**config.mk**
```make
export PLATFORM = ihp-sg13g2
export DESIGN_NAME = scan_capture
export DESIGN_NICKNAME = d
export VERILOG_FILES = /design/src/rtl/scan_capture.sv
export SDC_FILE = /design/constraint.sdc
export NUM_CORES = 1
export LEC_CHECK = 0
export ABC_AREA = 1
export BUFFER_PORTS_ARGS = -buffer_cell sg13g2_buf_2
export CORE_AREA = 18 18 157 160
export CTS_BUF_LIST = sg13g2_buf_4 sg13g2_buf_8 sg13g2_buf_16
export DETAILED_ROUTE_END_ITERATION = 8
export DIE_AREA = 0 0 175 178
export GPL_TIMING_DRIVEN = 0
export REMOVE_ABC_BUFFERS = 1
export SYNTH_ARGS = -nofsm -noshare
export SYNTH_HDL_FRONTEND = slang
export SYNTH_SLANG_ARGS = --single-unit
```
**constraint.sdc**
```tcl
create_clock -name clk -period 1.8 [get_ports clk]
set_clock_uncertainty 0.05 [all_clocks]
set_input_delay 0.18 -clock clk [delete_from_list [all_inputs] [get_ports clk]]
set_output_delay 0.18 -clock clk [all_outputs]
set_load 0.01 [all_outputs]
```
**src/rtl/scan_capture.sv**
```systemverilog
// Loopback receiver for a 4-digit multiplexed 7-segment display. It samples the
// segment and digit-select lines on each scan strobe and rebuilds the four digit codes.
module scan_capture #(
  parameter int unsigned STABLE_N       = 2,
  parameter bit          SEG_ACTIVE_LOW = 1'b0,
  parameter bit          POS_ACTIVE_LOW = 1'b0
) (
  input  logic       clk,
  input  logic       r,
  input  logic       scan,
  input  logic       a,
  input  logic       b,
  input  logic       c,
  input  logic       d,
  input  logic       e,
  input  logic       f,
  input  logic       g,
  input  logic [3:0] pos,
  output logic [3:0] d0,
  output logic [3:0] d1,
  output logic [3:0] d2,
  output logic [3:0] d3,
  output logic [3:0] dvalid,
  output logic       frame_done,
  output logic       err_pos,
  output logic       err_seg,
  output logic       err_seq
);

  typedef enum logic [1:0] {HUNT = 2'd0, EXP1 = 2'd1, EXP2 = 2'd2, EXP3 = 2'd3} state_t;

  localparam logic [2:0] STABLE_C = 3'(STABLE_N);

  // Returns {legal, code}.
  function automatic logic [4:0] glyph_decode(input logic [6:0] s);
    case (s)
      7'b1111110: glyph_decode = 5'h10;
      7'b0110000: glyph_decode = 5'h11;
      7'b1101101: glyph_decode = 5'h12;
      7'b1111001: glyph_decode = 5'h13;
      7'b0110011: glyph_decode = 5'h14;
      7'b1011011: glyph_decode = 5'h15;
      7'b1011111: glyph_decode = 5'h16;
      7'b1110000: glyph_decode = 5'h17;
      7'b1111111: glyph_decode = 5'h18;
      7'b1111011: glyph_decode = 5'h19;
      7'b1110111: glyph_decode = 5'h1A;
      7'b0011111: glyph_decode = 5'h1B;
      7'b1001110: glyph_decode = 5'h1C;
      7'b0111101: glyph_decode = 5'h1D;
      7'b1001111: glyph_decode = 5'h1E;
      7'b1000111: glyph_decode = 5'h1F;
      default:    glyph_decode = 5'h00;
    endcase
  endfunction

  function automatic logic [1:0] pos_index(input logic [3:0] p);
    case (p)
      4'b0010: pos_index = 2'd1;
      4'b0100: pos_index = 2'd2;
      4'b1000: pos_index = 2'd3;
      default: pos_index = 2'd0;
    endcase
  endfunction

  function automatic logic [2:0] sat_inc(input logic [2:0] v);
    sat_inc = (v < STABLE_C) ? v + 3'd1 : v;
  endfunction

  logic            vld_p1_q, vld_p1_d;
  logic [6:0]      seg_p1_q, seg_p1_d;
  logic [3:0]      pos_p1_q, pos_p1_d;

  state_t          state_q, state_d;
  logic [3:0][3:0] cand_q, cand_d;
  logic [3:0][2:0] cnt_q, cnt_d;
  logic [3:0][3:0] dig_q, dig_d;
  logic [3:0]      dvalid_q, dvalid_d;
  logic            frame_done_q, frame_done_d;
  logic            err_pos_q, err_pos_d;
  logic            err_seg_q, err_seg_d;
  logic            err_seq_q, err_seq_d;

  logic            pos_onehot;
  logic [1:0]      idx;
  logic [4:0]      gl;
  logic [2:0]      cnt_nx;

  // ---- stage p0 -> p1: polarity-corrected sample on the scan strobe ----
  always_comb begin
    vld_p1_d = scan;
    seg_p1_d = seg_p1_q;
    pos_p1_d = pos_p1_q;
    if (scan) begin
      seg_p1_d = {a, b, c, d, e, f, g} ^ {7{SEG_ACTIVE_LOW}};
      pos_p1_d = pos ^ {4{POS_ACTIVE_LOW}};
    end
  end

  assign pos_onehot = (pos_p1_q != 4'd0) && ((pos_p1_q & (pos_p1_q - 4'd1)) == 4'd0);

  // ---- stage p1 -> p2: decode, per-digit filter and frame tracking ----
  always_comb begin
    state_d      = state_q;
    cand_d       = cand_q;
    cnt_d        = cnt_q;
    dig_d        = dig_q;
    dvalid_d     = dvalid_q;
    frame_done_d = 1'b0;
    err_pos_d    = 1'b0;
    err_seg_d    = 1'b0;
    err_seq_d    = 1'b0;
    idx          = pos_index(pos_p1_q);
    gl           = glyph_decode(seg_p1_q);
    cnt_nx       = sat_inc(cnt_q[idx]);
    if (vld_p1_q) begin
      if (!pos_onehot) begin
        err_pos_d = 1'b1;
        state_d   = HUNT;
      end else begin
        if (!gl[4]) begin
          err_seg_d  = 1'b1;
          cnt_d[idx] = 3'd0;
        end else if (gl[3:0] == cand_q[idx]) begin
          cnt_d[idx] = cnt_nx;
          if (cnt_nx == STABLE_C) begin
            dig_d[idx]    = gl[3:0];
            dvalid_d[idx] = 1'b1;
          end
        end else begin
          cand_d[idx] = gl[3:0];
          cnt_d[idx]  = 3'd1;
          if (STABLE_C == 3'd1) begin
            dig_d[idx]    = gl[3:0];
            dvalid_d[idx] = 1'b1;
          end
        end
        // Sequence tracking looks only at the position, never at the glyph.
        if (state_q == HUNT) begin
          if (idx == 2'd0) state_d = EXP1;
        end else if (idx == 2'(state_q)) begin
          if (idx == 2'd3) begin
            state_d      = HUNT;
            frame_done_d = 1'b1;
          end else begin
            state_d = state_t'(idx + 2'd1);
          end
        end else begin
          err_seq_d = 1'b1;
          state_d   = (idx == 2'd0) ? EXP1 : HUNT;
        end
      end
    end
  end

  always_ff @(posedge clk or negedge r) begin
    if (!r) begin
      vld_p1_q     <= 1'b0;
      seg_p1_q     <= '0;
      pos_p1_q     <= '0;
      state_q      <= HUNT;
      cand_q       <= '0;
      cnt_q        <= '0;
      dig_q        <= '0;
      dvalid_q     <= '0;
      frame_done_q <= 1'b0;
      err_pos_q    <= 1'b0;
      err_seg_q    <= 1'b0;
      err_seq_q    <= 1'b0;
    end else begin
      vld_p1_q     <= vld_p1_d;
      seg_p1_q     <= seg_p1_d;
      pos_p1_q     <= pos_p1_d;
      state_q      <= state_d;
      cand_q       <= cand_d;
      cnt_q        <= cnt_d;
      dig_q        <= dig_d;
      dvalid_q     <= dvalid_d;
      frame_done_q <= frame_done_d;
      err_pos_q    <= err_pos_d;
      err_seg_q    <= err_seg_d;
      err_seq_q    <= err_seq_d;
    end
  end

  assign d0         = dig_q[0];
  assign d1         = dig_q[1];
  assign d2         = dig_q[2];
  assign d3         = dig_q[3];
  assign dvalid     = dvalid_q;
  assign frame_done = frame_done_q;
  assign err_pos    = err_pos_q;
  assign err_seg    = err_seg_q;
  assign err_seq    = err_seq_q;

endmodule

```
**ihp-sg13g2_excerpts/config.mk**
```make
# From ihp-sg13g2/config.mk (excerpt)
# A value set with ?= is a default, which the design's own settings replace.
export DONT_USE_CELLS += \
sg13g2_lgcp_1 \
sg13g2_sighold \
sg13g2_slgcp_1 \
sg13g2_dfrbp_2
export CORE_MARGIN ?= 17.5
export PLACE_DENSITY ?= 0.65
export MIN_ROUTING_LAYER    ?= Metal2
export MAX_ROUTING_LAYER    ?= Metal5
```
**ihp-sg13g2_excerpts/tech.lef**
```lef
# From ihp-sg13g2/lef/sg13g2_tech.lef (excerpt)
LAYER Metal2
  TYPE ROUTING ;
  DIRECTION VERTICAL ;
  PITCH 0.48 ;
  WIDTH 0.20 ;
END Metal2
LAYER Metal3
  TYPE ROUTING ;
  DIRECTION HORIZONTAL ;
  PITCH 0.42 ;
  WIDTH 0.20 ;
END Metal3
LAYER Metal4
  TYPE ROUTING ;
  DIRECTION VERTICAL ;
  PITCH 0.48 ;
  WIDTH 0.20 ;
END Metal4
LAYER Metal5
  TYPE ROUTING ;
  DIRECTION HORIZONTAL ;
  PITCH 0.42 ;
  WIDTH 0.20 ;
END Metal5
# From ihp-sg13g2/lef/sg13g2_stdcell.lef (excerpt)
SITE CoreSite
  CLASS CORE ;
  SIZE 0.48 BY 3.78 ;
END CoreSite
```
**ihp-sg13g2_excerpts/setRC.tcl**
```tcl
# From ihp-sg13g2/setRC.tcl (excerpt)
# Resistance in kohm and capacitance in pF, per um of wire. Final timing uses extracted values instead.
set_layer_rc -layer Metal2 -resistance 2.53519E-03 -capacitance 1.69121E-04
set_layer_rc -layer Metal3 -resistance 1.54329E-03 -capacitance 1.82832E-04
set_layer_rc -layer Metal4 -resistance 6.31424E-04 -capacitance 1.66454E-04
set_layer_rc -layer Metal5 -resistance 6.84051E-04 -capacitance 8.57431E-05
set_wire_rc -signal -resistance 2.07259E-03 -capacitance 1.73072E-04
set_wire_rc -clock -resistance 2.48603E-03 -capacitance 1.44812E-04
```
**ihp-sg13g2_excerpts/cells.lib**
```liberty
/* An excerpt, not the whole library; the values are those that the flow read. Cells: for some kinds
   of gate, the type with the most total area after synthesis (run 1). It also covers part of the
   worst setup path after layout (run 1). Delay tables are given for some arcs of that path.
   Everything else is left out. */
/* ihp-sg13g2/lib/sg13g2_stdcell_typ_1p20V_25C.lib */
library (sg13g2_stdcell_typ_1p20V_25C) {
  delay_model : table_lookup;
  capacitive_load_unit (1,pf);
  leakage_power_unit : "1pW";
  time_unit : "1ns";
  voltage_unit : "1V";
  input_threshold_pct_fall : 50;
  input_threshold_pct_rise : 50;
  nom_temperature : 25;
  nom_voltage : 1.2;
  output_threshold_pct_fall : 50;
  output_threshold_pct_rise : 50;
  slew_lower_threshold_pct_fall : 20;
  slew_lower_threshold_pct_rise : 20;
  slew_upper_threshold_pct_fall : 80;
  slew_upper_threshold_pct_rise : 80;
  operating_conditions (sg13g2_stdcell_typ_1p20V_25C) {
    process : 1;
    temperature : 25;
    voltage : 1.2;
  }
  lu_table_template (TIMING_DELAY_7x7ds1) {
    variable_1 : input_net_transition;
    variable_2 : total_output_net_capacitance;
  }
  cell (sg13g2_buf_8) {
    area : 23.5872;
    pin (X) {
      direction : "output";
      function : "A";
      max_capacitance : 2.4;
      timing () {
        related_pin : "A";
        timing_sense : positive_unate;
        timing_type : combinational;
        cell_rise (TIMING_DELAY_7x7ds1) {
          index_1 ("0.0186, 0.0966, 0.174, 0.3294, 0.6408, 1.263, 2.5074");
          index_2 ("0.001, 0.1872, 0.312, 0.5184, 0.864, 1.44, 2.4");
          values ( \
            "0.0558704, 0.128711, 0.172578, 0.244419, 0.365035, 0.565099, 0.898737", \
            "0.0936785, 0.167695, 0.211413, 0.283443, 0.403843, 0.604508, 0.938082", \
            "0.118276, 0.194256, 0.23788, 0.309986, 0.430223, 0.630608, 0.964049", \
            "0.153844, 0.234287, 0.277558, 0.348997, 0.468887, 0.668695, 1.00243", \
            "0.202884, 0.292883, 0.335451, 0.406911, 0.526009, 0.725633, 1.05896", \
            "0.269509, 0.377137, 0.419155, 0.489546, 0.608051, 0.806617, 1.13888", \
            "0.359444, 0.487487, 0.536873, 0.606497, 0.725066, 0.923544, 1.25452" \
          );
        }
      }
    }
    pin (A) {
      direction : "input";
      capacitance : 0.00856578;
    }
  }
  cell (sg13g2_dfrbpq_1) {
    area : 48.9888;
    cell_leakage_power : 510.516;
    pin (Q) {
      direction : "output";
      function : "IQ";
      max_capacitance : 0.3;
    }
    pin (CLK) {
      direction : "input";
      capacitance : 0.00276968;
    }
    pin (D) {
      direction : "input";
      capacitance : 0.00141962;
    }
    pin (RESET_B) {
      direction : "input";
      capacitance : 0.00508666;
    }
    ff (IQ,IQN) {
      clear : "RESET_B'";
      clocked_on : "CLK";
      next_state : "D";
    }
  }
  cell (sg13g2_nand2_1) {
    area : 7.2576;
    cell_leakage_power : 81.2456;
    pin (Y) {
      direction : "output";
      function : "!(A*B)";
      max_capacitance : 0.3;
    }
    pin (A) {
      direction : "input";
      capacitance : 0.00288593;
    }
    pin (B) {
      direction : "input";
      capacitance : 0.00297812;
    }
  }
  cell (sg13g2_nor2_2) {
    area : 10.8864;
    pin (Y) {
      direction : "output";
      function : "!(A+B)";
      max_capacitance : 0.3;
      timing () {
        related_pin : "A";
        timing_sense : negative_unate;
        timing_type : combinational;
        cell_rise (TIMING_DELAY_7x7ds1) {
          index_1 ("0.0186, 0.0966, 0.174, 0.3294, 0.6408, 1.263, 2.5074");
          index_2 ("0.001, 0.0234, 0.039, 0.0648, 0.108, 0.18, 0.3");
          values ( \
            "0.0393946, 0.106203, 0.15156, 0.226241, 0.351065, 0.55913, 0.905332", \
            "0.0627281, 0.136898, 0.183051, 0.258155, 0.383367, 0.591488, 0.938075", \
            "0.0745904, 0.16073, 0.209575, 0.286174, 0.411712, 0.620061, 0.966714", \
            "0.0886413, 0.198483, 0.254663, 0.338018, 0.468399, 0.678387, 1.02547", \
            "0.103554, 0.253653, 0.325128, 0.424193, 0.570256, 0.792368, 1.14477", \
            "0.12346, 0.326083, 0.422011, 0.551189, 0.728166, 0.984079, 1.36435", \
            "0.151259, 0.4223, 0.551574, 0.725507, 0.961217, 1.27751, 1.72753" \
          );
        }
      }
    }
    pin (A) {
      direction : "input";
      capacitance : 0.00580332;
    }
    pin (B) {
      direction : "input";
      capacitance : 0.00560432;
    }
  }
  cell (sg13g2_o21ai_1) {
    area : 9.072;
    cell_leakage_power : 126.64;
    pin (Y) {
      direction : "output";
      function : "!((A1+A2)*B1)";
      max_capacitance : 0.3;
    }
    pin (A1) {
      direction : "input";
      capacitance : 0.00337155;
    }
    pin (A2) {
      direction : "input";
      capacitance : 0.0033406;
    }
    pin (B1) {
      direction : "input";
      capacitance : 0.00320963;
    }
  }
}
```
* Use of the excerpt's cells after synthesis (run 1)
** Instances and area
- dfrbpq_1 :: count 66, total area 3233.3 sq um
- nand2_1 :: count 143, total area 1037.8 sq um
- o21ai_1 :: count 32, total area 290.3 sq um
- nor2_2 :: count 17, total area 185.1 sq um
- buf_8 :: count 3, total area 70.8 sq um
- other types (21) :: count 208, total area 1778.1 sq um
- total :: count 469, total area 6595.3 sq um

* Worst setup path after layout (run 1), arc by arc
With extracted wires. A load is pins plus wire; the timer also models wire resistance, so a delay can differ from the table's value at that load.
** Launch
- Path kind :: register -> register
- Launch clock arrival :: 0.2924 ns
** Arc by arc
- dfrbpq_2 :: pins CLK to Q, transitions rise to rise, wire delay to the input 0.0000 ns, slew at the input 0.0271 ns, fanout 2, load capacitance 0.0127 pF, arc delay 0.1898 ns
- inv_2 :: pins A to Y, transitions rise to fall, wire delay to the input 0.0000 ns, slew at the input 0.0394 ns, fanout 3, load capacitance 0.0147 pF, arc delay 0.0404 ns
- nor2_2 :: pins B to Y, transitions fall to rise, wire delay to the input 0.0000 ns, slew at the input 0.0311 ns, fanout 1, load capacitance 0.0062 pF, arc delay 0.0507 ns
- nand2_2 :: pins A to Y, transitions rise to fall, wire delay to the input 0.0001 ns, slew at the input 0.0445 ns, fanout 2, load capacitance 0.0206 pF, arc delay 0.0805 ns
- buf_8 :: pins A to X, transitions fall to fall, wire delay to the input 0.0003 ns, slew at the input 0.0740 ns, fanout 3, load capacitance 0.0213 pF, arc delay 0.0966 ns
- nand2_2 :: pins B to Y, transitions fall to rise, wire delay to the input 0.0003 ns, slew at the input 0.0251 ns, fanout 2, load capacitance 0.0164 pF, arc delay 0.0493 ns
- buf_8 :: pins A to X, transitions rise to rise, wire delay to the input 0.0001 ns, slew at the input 0.0568 ns, fanout 4, load capacitance 0.0342 pF, arc delay 0.0874 ns
- buf_8 :: pins A to X, transitions rise to rise, wire delay to the input 0.0003 ns, slew at the input 0.0311 ns, fanout 5, load capacitance 0.0256 pF, arc delay 0.0714 ns
- nand3_1 :: pins A to Y, transitions rise to fall, wire delay to the input 0.0001 ns, slew at the input 0.0261 ns, fanout 1, load capacitance 0.0103 pF, arc delay 0.1035 ns
- nand2_2 :: pins B to Y, transitions fall to rise, wire delay to the input 0.0001 ns, slew at the input 0.1059 ns, fanout 1, load capacitance 0.0062 pF, arc delay 0.0601 ns
- xnor2_1 :: pins B to Y, transitions rise to fall, wire delay to the input 0.0000 ns, slew at the input 0.0419 ns, fanout 1, load capacitance 0.0074 pF, arc delay 0.0774 ns
- nor2_2 :: pins A to Y, transitions fall to rise, wire delay to the input 0.0001 ns, slew at the input 0.0618 ns, fanout 2, load capacitance 0.0076 pF, arc delay 0.0733 ns
- nand3_1 :: pins B to Y, transitions rise to fall, wire delay to the input 0.0000 ns, slew at the input 0.0548 ns, fanout 1, load capacitance 0.0051 pF, arc delay 0.0910 ns
- buf_4 :: pins A to X, transitions fall to fall, wire delay to the input 0.0000 ns, slew at the input 0.0707 ns, fanout 3, load capacitance 0.0198 pF, arc delay 0.1005 ns
- nor3_2 :: pins C to Y, transitions fall to rise, wire delay to the input 0.0003 ns, slew at the input 0.0307 ns, fanout 2, load capacitance 0.0129 pF, arc delay 0.1040 ns
- buf_8 :: pins A to X, transitions rise to rise, wire delay to the input 0.0001 ns, slew at the input 0.1181 ns, fanout 2, load capacitance 0.0382 pF, arc delay 0.1153 ns
- buf_16 :: pins A to X, transitions rise to rise, wire delay to the input 0.0004 ns, slew at the input 0.0355 ns, fanout 8, load capacitance 0.0334 pF, arc delay 0.0705 ns
- nand3_1 :: pins A to Y, transitions rise to fall, wire delay to the input 0.0003 ns, slew at the input 0.0228 ns, fanout 1, load capacitance 0.0089 pF, arc delay 0.0938 ns
- nand2_1 :: pins A to Y, transitions fall to rise, wire delay to the input 0.0002 ns, slew at the input 0.1101 ns, fanout 1, load capacitance 0.0045 pF, arc delay 0.0595 ns
** At the end point
- Data arrival time :: 1.9101 ns
- Required time :: 1.9297 ns
- Slack :: 0.0196 ns

==> reports/qor.txt, run 1 <==
Status - complete, but fails checks
Failing checks - fanout limit
Global-route wire length before repair - 21.8 mm
# setup viols final - 0
DRT iter0 DRCs - 207
Max-fanout violation count - 1
Final ANT Viol Nets - 0
GPL Wtd Cong - 0.478
Worst setup margin - 19.6 ps
Total global-route track usage - 6.14%
Startpoint Class - flip-flop
Port buffer count - 37
Metal2 wire length - 7.10 mm
Chip height - 178 um
Most frequent CP cell - buf_8
Tapcell Cnt - 0
Max_slew headroom - 89.8%
Crit Reg-Reg Startpoint - pos_p1_q[3]
Main combinational cell family by area after synthesis - simple AND/OR/NAND/NOR gates
DRC Markers - 0
WHS - 9.89 ps
Max Buffers Root-to-Sink - 2
Final Instance Area - 0.00883 sq mm
Setup TNS - 0 ps
R2R Setup Slk - 20 ps
Final period util - 98.9%
WL Metal4 - 652 um
Hold Path Class - input port to flip-flop
Share of layout cells above drive strength 1 - 28.2%
Core Util, Final - 45.5%
Worst slack, placed - -623 ps
Area delta synth->final - 33.8%
Syn_area_per_cell - 14.1 sq um
Largest net degree at the start of global routing - 17
Via/cell ratio - 5.70
Htree depth - 4
Clock sink total - 66
Crit-path max cell delay - 190 ps
IO Pins - 38
CTS root buf - buf_8
Grt total ovfl - 0
Vias in the first global route - 3409
Cells after Synth - 469
CTS tree - done
Clock slew at reported path FFs - 30 ps
Tot Pwr - 4.60 mW
Die ar. - 0.0312 sq mm
RSZ-0062 raised after global routing - yes
Synthesized flop and latch total - 66
R2R depth - 18
Required time of the critical path - 1930 ps
Tmin final - 1780 ps
Initial Util - 34.0%
Core area - 0.0194 sq mm
Placed Area - 0.00703 sq mm
Compound-cell area share of the yosys netlist - 7.18%
Nets@finish - 616
Peak VDD IR - 3.31 mV
WS Path Type - flip-flop to flip-flop
Critical Path End - d2[1]
Post-DP HPWL - 9.88 mm
Fillers - 1167
Die Wd - 175 um
F_max - 562 MHz
Cells after DPL - 528
Top_reg_cell synth - dfrbpq_1
Yosys warnings - 1
Xor and xnor area share after synthesis - 0.660%
Leakage - 726 nW
Syn Std Cell Area - 0.00660 sq mm
Worst-Margin Slew - 255 ps
Post-synth cell types - 26
Sequential share of the synthesized area - 49.0%
Std-Cell Rows - 37
Max FO, Critical Path - 8
Simple logic cell fraction of the synthesized area - 35.9%
Slew Limit Fails - 0
Worst Setup End Kind - flip-flop
Diode count - 0
WL Metal3 - 6.12 mm
Wire length per cell - 22.6 um
Final cell count without fillers - 614
Drt pass-1 iters - 4
Mux share of post-synthesis cell area - 0.825%
CP arrival - 1910 ps
Final hold violation count - 0
Via Count - 3502
R2R Path End - d2[1]
Total CTS buffers - 17
Routed WL - 13.9 mm
Crit-path cells - inv_2, nor2_2, nand2_2, buf_8, nand2_2, buf_8, buf_8, nand3_1, nand2_2, xnor2_1, nor2_2, nand3_1, buf_4, nor3_2, buf_8, buf_16, nand3_1, nand2_1
Initial antenna violation count - 0
Critical-path top delay cell - dfrbpq_2
PwrDens - 521 mW/mm^2
Critical path startpoint - pos_p1_q[3]
Max Cap Viol - 0
Worst-Skew Late Latency - 300 ps
==> sequential cells by signal (all words and copies together), names as in the netlist, 2 cells and up <==
name / flops
cand_q: 16
cnt_q: 12
d0: 4
d1: 4
d2: 4
d3: 4
dvalid: 4
pos_p1_q: 4
seg_p1_q: 7
state_q: 2
==> layer usage <==
layer,up-vias,GRT usage [%],part of all wire (%)
Metal5,-,0,0
Metal4,0,0.237,4.7
Metal2,1565,15.6,51
Metal1,1837,-,-
Metal3,100,9.54,44
==> worst max-delay path: cells and delay by family, from the launching register on <==
family	cells	cell delay (ps)
flops	1	190
simple gates	10	750
buf+inv	7	590
xor+xnor	1	80
==> synth_stat cells, types with 3 or more instances <==
| cell | count | area (sq um) |
|---|---|---|
| o21ai_1 | 32 | 290 |
| nand3_1 | 56 | 508 |
| inv_1 | 42 | 229 |
| nand2b_1 | 10 | 90.7 |
| nand2_2 | 12 | 131 |
| buf_8 | 3 | 70.8 |
| nor3_1 | 5 | 45.4 |
| nor2b_1 | 7 | 63.5 |
| nand2_1 | 143 | 1040 |
| nor2_1 | 29 | 210 |
| nor2_2 | 17 | 185 |
| buf_2 | 3 | 27.2 |
| dfrbpq_1 | 66 | 3230 |
| a21oi_1 | 19 | 172 |
| inv_2 | 6 | 43.5 |
| mux2_1 | 3 | 54.4 |
| xnor2_1 | 3 | 43.5 |
==> power breakdown <==
part	internal, mW	switching (mW)
combinational	0.219	0.298
sequential	2.13	0.0442
clock	1.35	0.552
total	3.70	0.895
==> timing repair <==
action                     in CTS  in global routing
setup buffers                  23                 27
pin swaps                      16                 49
gates resized for setup        42                 55
hold buffers                    6                  1
setup endpoints to repair      48                 48
hold endpoints to repair        6                  1
==> layout make-up <==
type	instances	area, sq um	area share, %
inverters	50	328	3.72
multi-input cells	344	3060	34.7
repair buffers	123	1360	15.4
clock buffers	17	749	8.49
clock inverters	14	76.2	0.863
flip-flops and latches	66	3250	36.9
==> cell families (layout without fill, tap and decap cells) <==
kind of cell	Yosys count	count (layout)
and+or+nand+nor	286	286
DFF	66	66
buffers and inverters	59	204
AOI/OAI and AO/OA	52	52
xor gates and xnor gates	3	3
muxes	3	3
==> placed cells by master, fill, tap and decap left out, drive strengths merged <==
master and n:
nor2 46, nor3 7, dfrbpq 66, o21ai 32, mux2 3, nor2b 8, inv 64, xnor2 3
nand2 155, nand4 1, dlygate4sd3 7, buf 133, nand3b 1, a21oi 19, nand2b 12, a22oi 1
nand3 56
==> how the worst min path moves through the flow <==
stage | start | to | cells after the start
global route | pos[2] | pos_p1_q[2] | 2
floorplan | scan | vld_p1_q | 0
global placement | dvalid[1] | dvalid[1] | 1
finish | d | seg_p1_q[3] | 3
CTS | d | seg_p1_q[3] | 3
detailed placement | dvalid[3] | dvalid[3] | 1
(Power assumes the default switching activity.)
==> run 2, diff against run 1 <==
==> constraint.sdc (replaced) <==
create_clock -name clk -period 1.7 [get_ports clk]
set_clock_uncertainty 0.05 [all_clocks]
set_input_delay 0.17 -clock clk [delete_from_list [all_inputs] [get_ports clk]]
set_output_delay 0.17 -clock clk [all_outputs]
set_load 0.01 [all_outputs]
==> reports/qor.txt, run 2 (synthesis gave the netlist of run 1 again) <==
Htree depth - 4 (unchanged)
Register area - 0.00325 sq mm (unchanged)
Diode count - 0 (unchanged)
Max FFs per register - 16 (unchanged)
Final hold violation count - 0 (unchanged)
Max Cap Viol - 0 (unchanged)
GPL Wtd Cong - 0.478 (unchanged)
WS Path Type - flip-flop to flip-flop
Clock slew at reported path FFs - 30 ps (about the same)
Drt pass-1 iters - 4 (unchanged)
Metal2 wire length - 7.48 mm (+5.3%)
Crit-path leading delay family - simple AND/OR/NAND/NOR gates
Largest reg by FF count - cand_q
Placed Area - 0.00703 sq mm (unchanged)
Area delta synth->final - 37.3%
Initial antenna violation count - 0 (unchanged)
Tapcell Cnt - 0 (unchanged)
Crit-path cells - inv_2, nand2_2, nor2_2, nand3_1, inv_1, nor2_2, nand3_1, buf_8, xnor2_1, nor2_2, nand3_1, buf_4, nor3_2, buf_8, buf_16, nand3_1, nand2_2
RSZ-0062 raised after global routing - yes
Tot Pwr - 4.89 mW (+6.4%)
IO Pins - 38 (unchanged)
DRT iter0 DRCs - 225 (+8.7%)
Tmin final - 1800 ps (+17.2 ps)
Final period util - 106% (+6.8 points)
Global-route wire length before repair - 22.4 mm (+2.8%)
F_max - 556 MHz (-0.96%)
Clock sink total - 66 (unchanged)
Hold Path Class - input port to flip-flop
# setup viols final - 30 (+30)
WL Metal4 - 622 um (-4.6%)
Peak VDD IR - 4.97 mV (+50%)
Combined area of the multi-input logic cells - 0.00311 sq mm (+1.4%)
Max Buffers Root-to-Sink - 2 (unchanged)
Worst slack, placed - -723 ps (-100 ps)
Grt total ovfl - 0 (unchanged)
Die Wd - 175 um (unchanged)
Max_slew headroom - 89.6% (-0.23 points)
Chip height - 178 um (unchanged)
CP bufs+invs - 6 (-1)
Std-Cell Rows - 37 (unchanged)
Share of layout cells above drive strength 1 - 30.2% (+2.1 points)
Final cell count without fillers - 625 (+1.8%)
Crit-path max cell delay - 210 ps (+20 ps)
Wire length per cell - 23.0 um (+1.6%)
DRC Markers - 0 (unchanged)
Die ar. - 0.0312 sq mm (unchanged)
Worst setup margin - -97.5 ps (-117 ps)
PwrDens - 540 mW/mm^2 (+3.7%)
Worst-Skew Late Latency - 290 ps (about the same)
Slew Limit Fails - 0 (unchanged)
Leakage - 716 nW (-1.4%)
Critical-path top delay cell - nand3_1
Startpoint Class - flip-flop
CTS tree - done
Fillers - 1148 (-1.6%)
Routed WL - 14.4 mm (+3.4%)
Most frequent cells in the layout - nand2_1, buf_1, nand3_1
Total CTS buffers - 17 (unchanged)
Via/cell ratio - 5.80 (+1.7%)
Required time of the critical path - 1830 ps (-100 ps)
CP arrival - 1920 ps (about the same)
Most frequent CP cell - nand3_1
Final ANT Viol Nets - 0 (unchanged)
Core area - 0.0194 sq mm (unchanged)
Cells after DPL - 528 (unchanged)
CTS root buf - buf_8
Largest registers - cand_q x16, cnt_q x12, seg_p1_q x7
Failing checks - fanout limit, setup timing
Setup TNS - -1540 ps (-1540 ps)
Most common cell after layout, fill and taps aside - nand2_1
Uppermost routed layer - Metal5
Core Util, Final - 46.7% (+1.2 points)
WL Metal3 - 6.24 mm (+2.0%)
Status - complete, but fails checks
Largest net degree at the start of global routing - 17 (unchanged)
Max-fanout violation count - 1 (unchanged)
Worst-Margin Slew - 261 ps (+5.71 ps)
Via Count - 3624 (+3.5%)
Final Instance Area - 0.00906 sq mm (+2.6%)
WHS - 20.8 ps (+10.9 ps)
Nets@finish - 627 (+1.8%)
Worst Setup End Kind - flip-flop
Port buffer count - 37 (unchanged)
Total global-route track usage - 6.31% (+0.17 points)
Post-DP HPWL - 9.88 mm (unchanged)
Vias in the first global route - 3507 (+2.9%)
Max FO, Critical Path - 8 (unchanged)
Initial Util - 34.0% (unchanged)
==> run 2: cell types whose count changed in the layout (fill, tap and decap cells not counted), sizes merged <==
cell / change
buf: +8
dlygate4sd3: +3
==> run 2: area by class of cell <==
type | count | share of cell area [%]
clock buffer | 17 | 8.27
clock inverter | 14 | 0.841
inverter | 50 | 3.71
multi-input combinational | 344 | 34.3
sequential | 66 | 35.9
timing repair buffer | 134 | 16.9
==> run 2: worst paths after layout <==
path | startpoint | cells after the start | slack, ps | endpoint
max in group asynchronous | r | 4 | 780 | cand_q[15]
setup / recovery | seg_p1_q[5] | 17 | -100 | d0[2]
hold / removal | c | 2 | 20 | seg_p1_q[4]
hold reg to reg | dvalid[3] | 1 | 230 | dvalid[3]
min in group asynchronous | r | 2 | 220 | frame_done
setup reg to reg | seg_p1_q[5] | 17 | -100 | d0[2]
==> run 2: what timing repair did <==
item                       4_1_cts  5_1_grt
setup buffers                   36       22
pin swaps                       47       33
resized for setup               71       47
setup endpoints to repair       48       48
hold buffers                     8        2
hold endpoints to repair         8        2
==> run 2: metal layers <==
metal	up-vias	track usage, %
Metal5	-	0
Metal2	1647	16.2
Metal3	119	9.65
Metal4	2	0.282
Metal1	1856	-
==> run 2: power by group <==
part	switching [mW]	total, mW	internal, mW
clock network	0.581	2.01	1.43
logic	0.324	0.573	0.249
registers	0.0494	2.31	2.26
total	0.954	4.89	3.94
==> run 2: worst reg2reg max path, stage delays in order (launching register included) <==
cell and delay, ps:
dfrbpq_2 200, inv_2 50, nand2_2 30, nor2_2 30, nand3_1 60, inv_1 50, nor2_2 80, nand3_1 210
buf_8 140, xnor2_1 100, nor2_2 70, nand3_1 80, buf_4 100, nor3_2 100, buf_8 120, buf_16 70
nand3_1 90, nand2_2 50
==> run 3, diff against run 2 <==
==> config.mk (replaced) <==
export PLATFORM = ihp-sg13g2
export DESIGN_NAME = scan_capture
export DESIGN_NICKNAME = d
export VERILOG_FILES = /design/src/rtl/scan_capture.sv
export SDC_FILE = /design/constraint.sdc
export NUM_CORES = 1
export LEC_CHECK = 0
export BUFFER_PORTS_ARGS = -buffer_cell sg13g2_buf_2
export CORE_AREA = 18 18 153 156
export CTS_BUF_LIST = sg13g2_buf_4 sg13g2_buf_8 sg13g2_buf_16
export DETAILED_ROUTE_END_ITERATION = 8
export DIE_AREA = 0 0 171 174
export GPL_TIMING_DRIVEN = 0
export REMOVE_ABC_BUFFERS = 1
export SLEW_MARGIN = 20
export SYNTH_ARGS = -nofsm -noshare
export SYNTH_HDL_FRONTEND = slang
export SYNTH_SLANG_ARGS = --single-unit
==> reports/qor.txt, run 3 <==
Critical-path top delay cell - dfrbpq_2
Wire length per cell - 26.6 um (+16%)
Top_reg_cell synth - dfrbpq_1
Required time of the critical path - 1990 ps (+160 ps)
Max Buffers Root-to-Sink - 2 (unchanged)
Metal2 wire length - 7.03 mm (-6.0%)
Largest net degree at the start of global routing - 17 (unchanged)
DRT iter0 DRCs - 243 (+8.0%)
Max-fanout violation count - 1 (unchanged)
WS Path Type - flip-flop to flip-flop
Critical path startpoint - pos_p1_q[2]
Compound-cell area share of the yosys netlist - 9.57% (+2.4 points)
Max FFs per register - 16 (unchanged)
Yosys warnings - 1 (unchanged)
DRC Markers - 0 (unchanged)
R2R Setup Slk - -320 ps (-220 ps)
Synth area leader - dfrbpq_1
IO Pins - 38 (unchanged)
Worst Setup End Kind - flip-flop
Worst-Skew Late Latency - 460 ps (+170 ps)
WHS - 37.7 ps (+16.9 ps)
Sequential share of the synthesized area - 51.5% (+2.5 points)
Xor and xnor area share after synthesis - 1.85% (+1.2 points)
Post-DP HPWL - 9.01 mm (-8.8%)
Max FO, Critical Path - 8 (unchanged)
WL Metal4 - 969 um (+56%)
Port buffer count - 37 (unchanged)
Htree depth - 4 (unchanged)
PwrDens - 576 mW/mm^2 (+6.7%)
Drt pass-1 iters - 4 (unchanged)
Most frequent cells in the layout - buf_1, dfrbpq_1, buf_2
Leakage - 693 nW (-3.1%)
Final hold violation count - 0 (unchanged)
Std-Cell Rows - 36 (-2.7%)
Max Cap Viol - 0 (unchanged)
Synthesized flop and latch total - 66 (unchanged)
Main area contributors after synthesis - dfrbpq_1, mux2_1, o21ai_1
Worst setup margin - -316 ps (-219 ps)
Nets@finish - 496 (-21%)
Die Wd - 171 um (-2.3%)
Cells after Synth - 342 (-27%)
Area delta synth->final - 32.9%
Total global-route track usage - 6.16% (-0.15 points)
Setup TNS - -12690 ps (-11140 ps)
Grt total ovfl - 0 (unchanged)
Tot Pwr - 4.80 mW (-1.8%)
WL Metal3 - 5.12 mm (-18%)
Routed WL - 13.1 mm (-8.6%)
Tapcell Cnt - 0 (unchanged)
Diode count - 0 (unchanged)
Most common library cells after synthesis - dfrbpq_1, mux2_1, o21ai_1
Chip height - 174 um (-2.2%)
Top-count cell post-synth - dfrbpq_1
F_max - 496 MHz (-11%)
R2R depth - 13 (-4)
Startpoint Class - flip-flop
Hold Path Class - input port to asynchronous set/reset pin
Post-synth top area share - 51.5% (+2.5 points)
Status - complete, but fails checks
# setup viols final - 48 (+60%)
Crit Reg-Reg Startpoint - pos_p1_q[2]
Crit-path cells - buf_16, xor2_1, o21ai_1, or2_2, a221oi_1, or2_1, a221oi_1, buf_2, buf_8, buf_2, nor3_2, buf_8, mux2_1
Peak VDD IR - 3.71 mV (-25%)
Via Count - 3054 (-16%)
Total CTS buffers - 17 (unchanged)
Placed Area - 0.00657 sq mm (-6.5%)
RSZ-0062 raised after global routing - yes
Tmin final - 2020 ps (+219 ps)
Largest reg by FF count - cand_q
CTS root buf - buf_4
GPL Wtd Cong - 0.462 (-3.3%)
Die ar. - 0.0298 sq mm (-4.5%)
Final Instance Area - 0.00834 sq mm (-7.9%)
Syn_area_per_cell - 18.3 sq um (+30%)
Final ANT Viol Nets - 0 (unchanged)
Vias in the first global route - 3105 (-11%)
Core Util, Final - 45.6% (-1.1 points)
Clock slew at reported path FFs - 40 ps (about the same)
Final period util - 119% (+13 points)
Core area - 0.0183 sq mm (-5.7%)
Global-route wire length before repair - 20.6 mm (-8.4%)
Initial Util - 34.3% (+0.31 points)
Worst-Margin Slew - 361 ps (+99.9 ps)
Clock sink total - 66 (unchanged)
Crit-path max cell delay - 220 ps (about the same)
Slew Limit Fails - 0 (unchanged)
Simple logic cell fraction of the synthesized area - 19.2% (-17 points)
Share of layout cells above drive strength 1 - 20.9% (-9.4 points)
Max_slew headroom - 85.6% (-4.0 points)
Syn Std Cell Area - 0.00627 sq mm (-4.9%)
Main combinational cell family by area after synthesis - simple AND/OR/NAND/NOR gates
Mux share of post-synthesis cell area - 11.3% (+10 points)
Failing checks - fanout limit, setup timing
Via/cell ratio - 6.18 (+6.6%)
CP arrival - 2300 ps (+380 ps)
CTS tree - done
Largest registers - cand_q x16, cnt_q x12, seg_p1_q x7
Initial antenna violation count - 0 (unchanged)
Most common cell after layout, fill and taps aside - buf_1
Post-synth cell types - 34 (+31%)
## run 3: cell types whose count changed after synthesis, sizes merged, moves of 10 or more
cell / previous run / this run
a221oi: 0 / 10
inv: 50 / 19
a21oi: 19 / 1
buf: 9 / 25
nor2: 46 / 19
nand3: 56 / 7
nand2: 155 / 30
mux2: 3 / 39
## run 3: stage by stage
stage          instances  worst slack, ps
2_1_floorplan        317             -573
3_3_place_gp         354            -1190
3_5_place_dp         390            -1120
4_1_cts              487             -207
5_1_grt              494             -449
6_report             494             -316
## run 3: what timing repair did
action	CTS	global route
hold endpoints to repair	11	0
setup buffers	53	10
pin swaps	27	14
resized for setup	37	5
hold buffers	14	0
gates cloned	0	0
endpoints found under the setup margin	48	48
## run 3: worst paths after layout
| path | end |
|---|---|
| worst max-delay path | cand_q[1] |
| worst min-delay path | cand_q[14] |
| worst max register to register | cand_q[1] |
| worst min register to register | dvalid[2] |
| max in group asynchronous | cand_q[4] |
| min in group clk | seg_p1_q[2] |
## run 3: layer usage
layer / track usage, % / share of wire [%]
Metal2: 16.3 / 54
Metal3: 8.67 / 39
Metal4: 0.507 / 7.4
Metal5: 0 / 0
## run 3: where the power goes
group          internal [mW]  switching [mW]
Sequential              2.19          0.0323
Combinational          0.260           0.284
Clock                   1.46           0.572
Total                   3.91           0.888
## run 3: area by class of cell
cell class                      instances  area, sq um
Timing Repair Buffer                  146         1510
Inverter                               19          109
Multi-Input combinational cell        232         2670
Clock inverter                         14         76.2
Clock buffer                           17          740
Sequential cell                        66         3240
Fill cell                            1037         9950
## run 3: kinds of logic after synthesis
group                     count (synthesis)
and+or+nand+nor                         127
DFF                                      66
AOI/OAI and AO/OA                        58
buffers and inverters                    44
muxes                                    39
xor gates and xnor gates                  8
## run 3: worst max-delay path: cells and delay by family (launching register included)
kind	cells	cell delay, ps
buffers and inverters	5	490
multiplexers	1	150
XOR/XNOR	1	130
flip-flops	1	220
AND/OR/NAND/NOR	3	420
AO/OA/AOI/OAI	3	420
